===== config.mk =====
export PLATFORM = ihp-sg13g2
export DESIGN_NAME = alu_share_ctrl
export DESIGN_NICKNAME = d
export VERILOG_FILES = /design/src/rtl/alu_share_ctrl.sv
export SDC_FILE = /design/constraint.sdc
export NUM_CORES = 1
export LEC_CHECK = 0
export CORE_UTILIZATION = 50
export CTS_CLUSTER_DIAMETER = 40
export CTS_CLUSTER_SIZE = 8
export DETAILED_ROUTE_END_ITERATION = 7
export DONT_BUFFER_PORTS = 1
export HOLD_SLACK_MARGIN = 0.02
export PLACE_DENSITY = 0.68
export SETUP_SLACK_MARGIN = 0.05
export SLEW_MARGIN = 20
export SYNTH_ARGS = -nofsm -noshare
export SYNTH_HDL_FRONTEND = slang
export SYNTH_SLANG_ARGS = --single-unit
export TNS_END_PERCENT = 30

===== constraint.sdc =====
create_clock -name clk -period 2.4 [get_ports clk]
set_input_delay 0.12 -clock clk [delete_from_list [all_inputs] [get_ports clk]]
set_output_delay 0.12 -clock clk [all_outputs]
set_load 0.05 [all_outputs]

===== src/rtl/alu_share_ctrl.sv =====
// alu_share_ctrl: sequencer/arbiter that shares one single-cycle combinational
// ALU between two requesters. One operation is in flight at a time:
//   IDLE --(req)--> EXEC (gnt pulse, ALU driven) --> DONE (done pulse) --> IDLE
// Build option: define ALU_SHARE_RR_EN for round-robin arbitration between the
// two ports; otherwise port 0 has fixed priority over port 1.
module alu_share_ctrl (
    input  logic        clk,
    input  logic        reset,
    // port 0 (main datapath)
    input  logic        req0,
    input  logic [31:0] a0,
    input  logic [31:0] b0,
    input  logic [4:0]  s0,
    input  logic [1:0]  op0,
    // port 1 (auxiliary unit)
    input  logic        req1,
    input  logic [31:0] a1,
    input  logic [31:0] b1,
    input  logic [4:0]  s1,
    input  logic [1:0]  op1,
    // handshake back to the requesters
    output logic        gnt0,
    output logic        gnt1,
    output logic        done0,
    output logic        done1,
    output logic [31:0] result,
    output logic        zero,
    output logic        dayuling,
    output logic        busy,
    // shared ALU instance
    output logic [31:0] alu_a,
    output logic [31:0] alu_b,
    output logic [4:0]  alu_s,
    output logic [1:0]  alu_op,
    input  logic [31:0] alu_out,
    input  logic        alu_zero,
    input  logic        alu_dayuling
);

    localparam int NPORT = 2;
    localparam int DW    = 32;
    localparam int SW    = 5;
    localparam int OW    = 2;

    typedef enum logic [1:0] {
        ST_IDLE = 2'd0,
        ST_EXEC = 2'd1,
        ST_DONE = 2'd2
    } state_t;

    // ------------------------------------------------------------------
    // Per-port views of the request inputs, so the rest of the logic can
    // index by port number instead of naming each port separately.
    // ------------------------------------------------------------------
    logic [NPORT-1:0] req_vec;
    logic [DW-1:0]    a_arr  [NPORT];
    logic [DW-1:0]    b_arr  [NPORT];
    logic [SW-1:0]    s_arr  [NPORT];
    logic [OW-1:0]    op_arr [NPORT];

    assign req_vec   = {req1, req0};
    assign a_arr[0]  = a0;
    assign a_arr[1]  = a1;
    assign b_arr[0]  = b0;
    assign b_arr[1]  = b1;
    assign s_arr[0]  = s0;
    assign s_arr[1]  = s1;
    assign op_arr[0] = op0;
    assign op_arr[1] = op1;

    // ------------------------------------------------------------------
    // State and registered outputs
    // ------------------------------------------------------------------
    state_t           state_reg,  state_next;
    logic             owner_reg;
    logic [NPORT-1:0] gnt_reg,    gnt_next;
    logic [NPORT-1:0] done_reg,   done_next;
    logic             busy_reg;
    logic [DW-1:0]    result_reg;
    logic             zero_reg;
    logic             dayuling_reg;
    logic [DW-1:0]    alu_a_reg;
    logic [DW-1:0]    alu_b_reg;
    logic [SW-1:0]    alu_s_reg;
    logic [OW-1:0]    alu_op_reg;

    // Control strobes from the FSM
    logic             grant_fire;   // accept the winner this edge
    logic             done_fire;    // capture the ALU result this edge

    // Arbitration result (only meaningful when some request is present)
    logic             winner;

    // Operand mux output for the winning port
    logic [DW-1:0]    sel_a;
    logic [DW-1:0]    sel_b;
    logic [SW-1:0]    sel_s;
    logic [OW-1:0]    sel_op;

`ifdef ALU_SHARE_RR_EN
    // Most recently granted port; starts at 1 so the first contention
    // after reset favours port 0.
    logic             last_reg;

    // Round-robin pick: under contention the port that was not served last
    // wins; a lone requester always wins.
    always_comb begin
        winner = 1'b0;
        if (req_vec[0] && req_vec[1]) begin
            winner = ~last_reg;
        end else if (req_vec[1]) begin
            winner = 1'b1;
        end
    end

    // Track the last granted port so contention alternates.
    always_ff @(posedge clk) begin
        if (reset) begin
            last_reg <= 1'b1;
        end else if (grant_fire) begin
            last_reg <= winner;
        end
    end
`else
    // Fixed priority pick: port 0 wins whenever it asks; port 1 only
    // gets the ALU when port 0 is quiet.
    always_comb begin
        winner = 1'b0;
        if (!req_vec[0] && req_vec[1]) begin
            winner = 1'b1;
        end
    end
`endif

    // Select the winning port's operands for latching into the ALU inputs.
    always_comb begin
        sel_a  = a_arr[winner];
        sel_b  = b_arr[winner];
        sel_s  = s_arr[winner];
        sel_op = op_arr[winner];
    end

    // Next-state logic: one operation per IDLE->EXEC->DONE pass. Requests
    // are only looked at in IDLE; anything still high during DONE is picked
    // up again on the following IDLE cycle.
    always_comb begin
        state_next = state_reg;
        grant_fire = 1'b0;
        done_fire  = 1'b0;
        case (state_reg)
            ST_IDLE: begin
                if (|req_vec) begin
                    grant_fire = 1'b1;
                    state_next = ST_EXEC;
                end
            end
            ST_EXEC: begin
                done_fire  = 1'b1;
                state_next = ST_DONE;
            end
            ST_DONE: begin
                state_next = ST_IDLE;
            end
            default: begin
                state_next = ST_IDLE;
            end
        endcase
    end

    // Per-port pulse generation: the grant goes to the port that won in
    // IDLE, the done pulse to the port recorded as owner of the operation.
    generate
        for (genvar gi = 0; gi < NPORT; gi++) begin : g_port
            assign gnt_next[gi]  = grant_fire && (winner == 1'(gi));
            assign done_next[gi] = done_fire  && (owner_reg == 1'(gi));
        end
    endgenerate

    // State register and one-cycle handshake pulses; reset aborts any
    // operation in flight without issuing its done pulse.
    always_ff @(posedge clk) begin
        if (reset) begin
            state_reg <= ST_IDLE;
            gnt_reg   <= '0;
            done_reg  <= '0;
            busy_reg  <= 1'b0;
        end else begin
            state_reg <= state_next;
            gnt_reg   <= gnt_next;
            done_reg  <= done_next;
            busy_reg  <= (state_next != ST_IDLE);
        end
    end

    // Operand latch: the ALU inputs are loaded once at grant and then held,
    // so the combinational ALU sees stable values for the whole EXEC cycle.
    always_ff @(posedge clk) begin
        if (reset) begin
            alu_a_reg  <= '0;
            alu_b_reg  <= '0;
            alu_s_reg  <= '0;
            alu_op_reg <= '0;
            owner_reg  <= 1'b0;
        end else if (grant_fire) begin
            alu_a_reg  <= sel_a;
            alu_b_reg  <= sel_b;
            alu_s_reg  <= sel_s;
            alu_op_reg <= sel_op;
            owner_reg  <= winner;
        end
    end

    // Result capture at the end of EXEC; held until the next completion.
    always_ff @(posedge clk) begin
        if (reset) begin
            result_reg   <= '0;
            zero_reg     <= 1'b0;
            dayuling_reg <= 1'b0;
        end else if (done_fire) begin
            result_reg   <= alu_out;
            zero_reg     <= alu_zero;
            dayuling_reg <= alu_dayuling;
        end
    end

    // ------------------------------------------------------------------
    // Output mapping
    // ------------------------------------------------------------------
    assign gnt0     = gnt_reg[0];
    assign gnt1     = gnt_reg[1];
    assign done0    = done_reg[0];
    assign done1    = done_reg[1];
    assign busy     = busy_reg;
    assign result   = result_reg;
    assign zero     = zero_reg;
    assign dayuling = dayuling_reg;
    assign alu_a    = alu_a_reg;
    assign alu_b    = alu_b_reg;
    assign alu_s    = alu_s_reg;
    assign alu_op   = alu_op_reg;

endmodule


==> out/results.ini <==
[run_status]
status = finished with violations
violations = fanout limit

[timing]
worst_slew_pin_slew_ns = 0.588
drv_fanout = 1
fmax_mhz = 523
period_share_pct = 79.7
fin_crit_ns = 1.91
finalSetupViolations = 0
fin_skew_ns = 0.0141
slew_headroom_pct = 76.5
holdWs_ns = 0.0285
fin_tns_setup_ns = 0
report.final.slew_viol_count = 0
rsz0062_at_grt = false
hold_viol = 0

[clocking]
clock-root-buffer = buf_8
cts_resized = 0
clock_latency_ns = 0.37
cts_max_level = 5
cts.path.max_buffers = 3
cts.clk_slew.worst_paths_ns = 0.03
cts.sinks = 113
cts_buffers = 49
cts_tree = done
postCtsSetupBuffers = 0

[layout]
fin_util_pct = 79.2
diodes = 0
final_area_sq_um = 14900
layoutNonFillerInstCount = 945
drive_above_1_share_pct = 5.93
area_delta_synth_final_pct = 54.7
nNetsFinal = 1112
num-fill-cells = 679

[drt]
routedWlPerCell_um = 31.7
vias_per_cell = 6.06
drt_pass1_iterations = 5
drc = 0
wirelength_mm = 29.9
drt_iter0_markers = 578
ant_nets = 0
vias = 5725

[logic_synthesis]
yosys-top-cells-count = nand2_1, dfrbpq_1, a21oi_1
synthFlopType = dfrbpq_1
synthMuxAreaShare_pct = 0.376
synth-seq-cells = 113
syn_area_per_cell_sq_um = 17.0
synth_top_area_share_pct = 57.3
synth-compound-area-share_pct = 20.7
ys.warnings.count = 1
synth_comb_area_leader = compound AO/OA/AOI/OAI gates
synth_top_cells_by_area = dfrbpq_1, a221oi_1, nand2_1, a21oi_1, inv_1
synth-simple-area-share_pct = 11.6
synth_cell_type_count = 19
yosysMostFrequentCell = nand2_1
syn_inst = 569
ys_seq_area_share_pct = 57.3
synth-xor-area-share_pct = 0
syn_area_sq_um = 9660
synth_area_leader_cell = dfrbpq_1

[power]
irDropWorstVdd_mv = 14.8
p_leak_uw = 0.399
power.density_nw_per_um2 = 436

[floorplan]
tap_cells = 0
dieArea_sq_um = 30300
die_h_um = 174
start_util_pct = 51.2
io_pins = 290
row_count = 36
coreArea_sq_um = 18900
die_x_um = 174

[placement]
gp_congestion = 0.591
port-buffer-count = 0
dp_hpwl_mm = 18.9
dp_cells = 685
dpl_cell_area_sq_um = 10300

[setup_path]
cp-end-kind = flip-flop
max_stage_delay_ns = 0.42
path_class = flip-flop to flip-flop
cp_data_required_time_ns = 2.64
startpoint_type = flip-flop
crit_chain = nor2_2 -> o21ai_1 -> buf_1 -> buf_1 -> buf_1 -> a21oi_1 -> a221oi_1 -> dlygate4sd3_1
critPathTopFamily = buffers and inverters
crit_buf_inv = 4
worstPathMaxFanout = 8
cpMostUsedCell = buf_1
worstPathArrival_ns = 2.15
cpMaxStageDelayCell = dlygate4sd3_1

[min_path]
hp-class = primary input to flip-flop

[grt]
grt_pass1_vias = 5284
grt_util_all_layers_pct = 12.3
grt_max_degree = 113
grt_overflow_total = 0
antenna_found_initial = 0
grt_pass1_wl_mm = 41.5

[run]
cap_violations = 0

## placed cells by master (no fill, tap or decap)
| cell | instances |
|---|---|
| buf_16 | 16 |
| tiehi | 113 |
| buf_1 | 70 |
| dlygate4sd3_1 | 177 |
| dfrbpq_1 | 113 |
| nor3_1 | 1 |
| a21oi_1 | 107 |
| o21ai_1 | 1 |
| nor2_2 | 1 |
| nor4_1 | 2 |
| a221oi_1 | 70 |
| nand2_1 | 139 |
| buf_2 | 5 |
| nor2b_1 | 4 |
| inv_1 | 86 |
| nand2b_1 | 1 |
| mux2_1 | 2 |
| nor2_1 | 2 |
| and2_1 | 1 |
| buf_8 | 34 |
## power by group
| group | internal (uW) | switching [uW] |
|---|---|---|
| clock network | 1990 | 787 |
| logic | 332 | 276 |
| registers | 2770 | 361 |
## final timing paths
check	start	endpoint	slack, ns	depth (start not counted)
min	req1	gnt_reg[1]	0.03	2
max reg2reg	state_reg[0]	alu_a[10]	0.49	8
max	state_reg[0]	alu_a[10]	0.49	8
min reg2reg	owner_reg	done_reg[0]	0.27	1
## cell type report
type                    count  area [sq um]  area share, %
clock inverters            15          81.6          0.546
multi-input cells         331          3150           21.1
flip-flops and latches    113          5540           37.0
repair buffers            253          3470           23.2
inverters                  71           386           2.59
clock buffers              49          1500           10.1
tie cells                 113           820           5.49
## per-layer routing
metal   vias to the layer above  track usage (%)  routed length [um]
Metal1                     2677                -                   -
Metal2                     2738             34.2               16200
Metal4                       10            0.179                1890
Metal3                      300             16.8               11800
Metal5                        -                0                  45
## repair_timing
| action | in CTS | in global routing |
|---|---|---|
| hold endpoints to repair | 113 | 18 |
| setup endpoints to repair | 0 | 0 |
| hold buffers | 152 | 25 |
## kinds of logic (layout without fill, tap and decap cells)
logic type      Yosys count  in the layout
buf+inv                 124            388
simple gates            151            151
other cells               1            113
compound gates          178            178
flops                   113            113
mux                       2              2
## through the flow
stage	power [uW]	setup WS, ns
after global placement	3430	0.952
after global routing	6710	0.359
after CTS	6450	0.0519
after floorplan	3380	1.54
final	6510	0.488
after detailed placement	3450	0.809
Note: power is estimated with default switching activity, not from simulation.
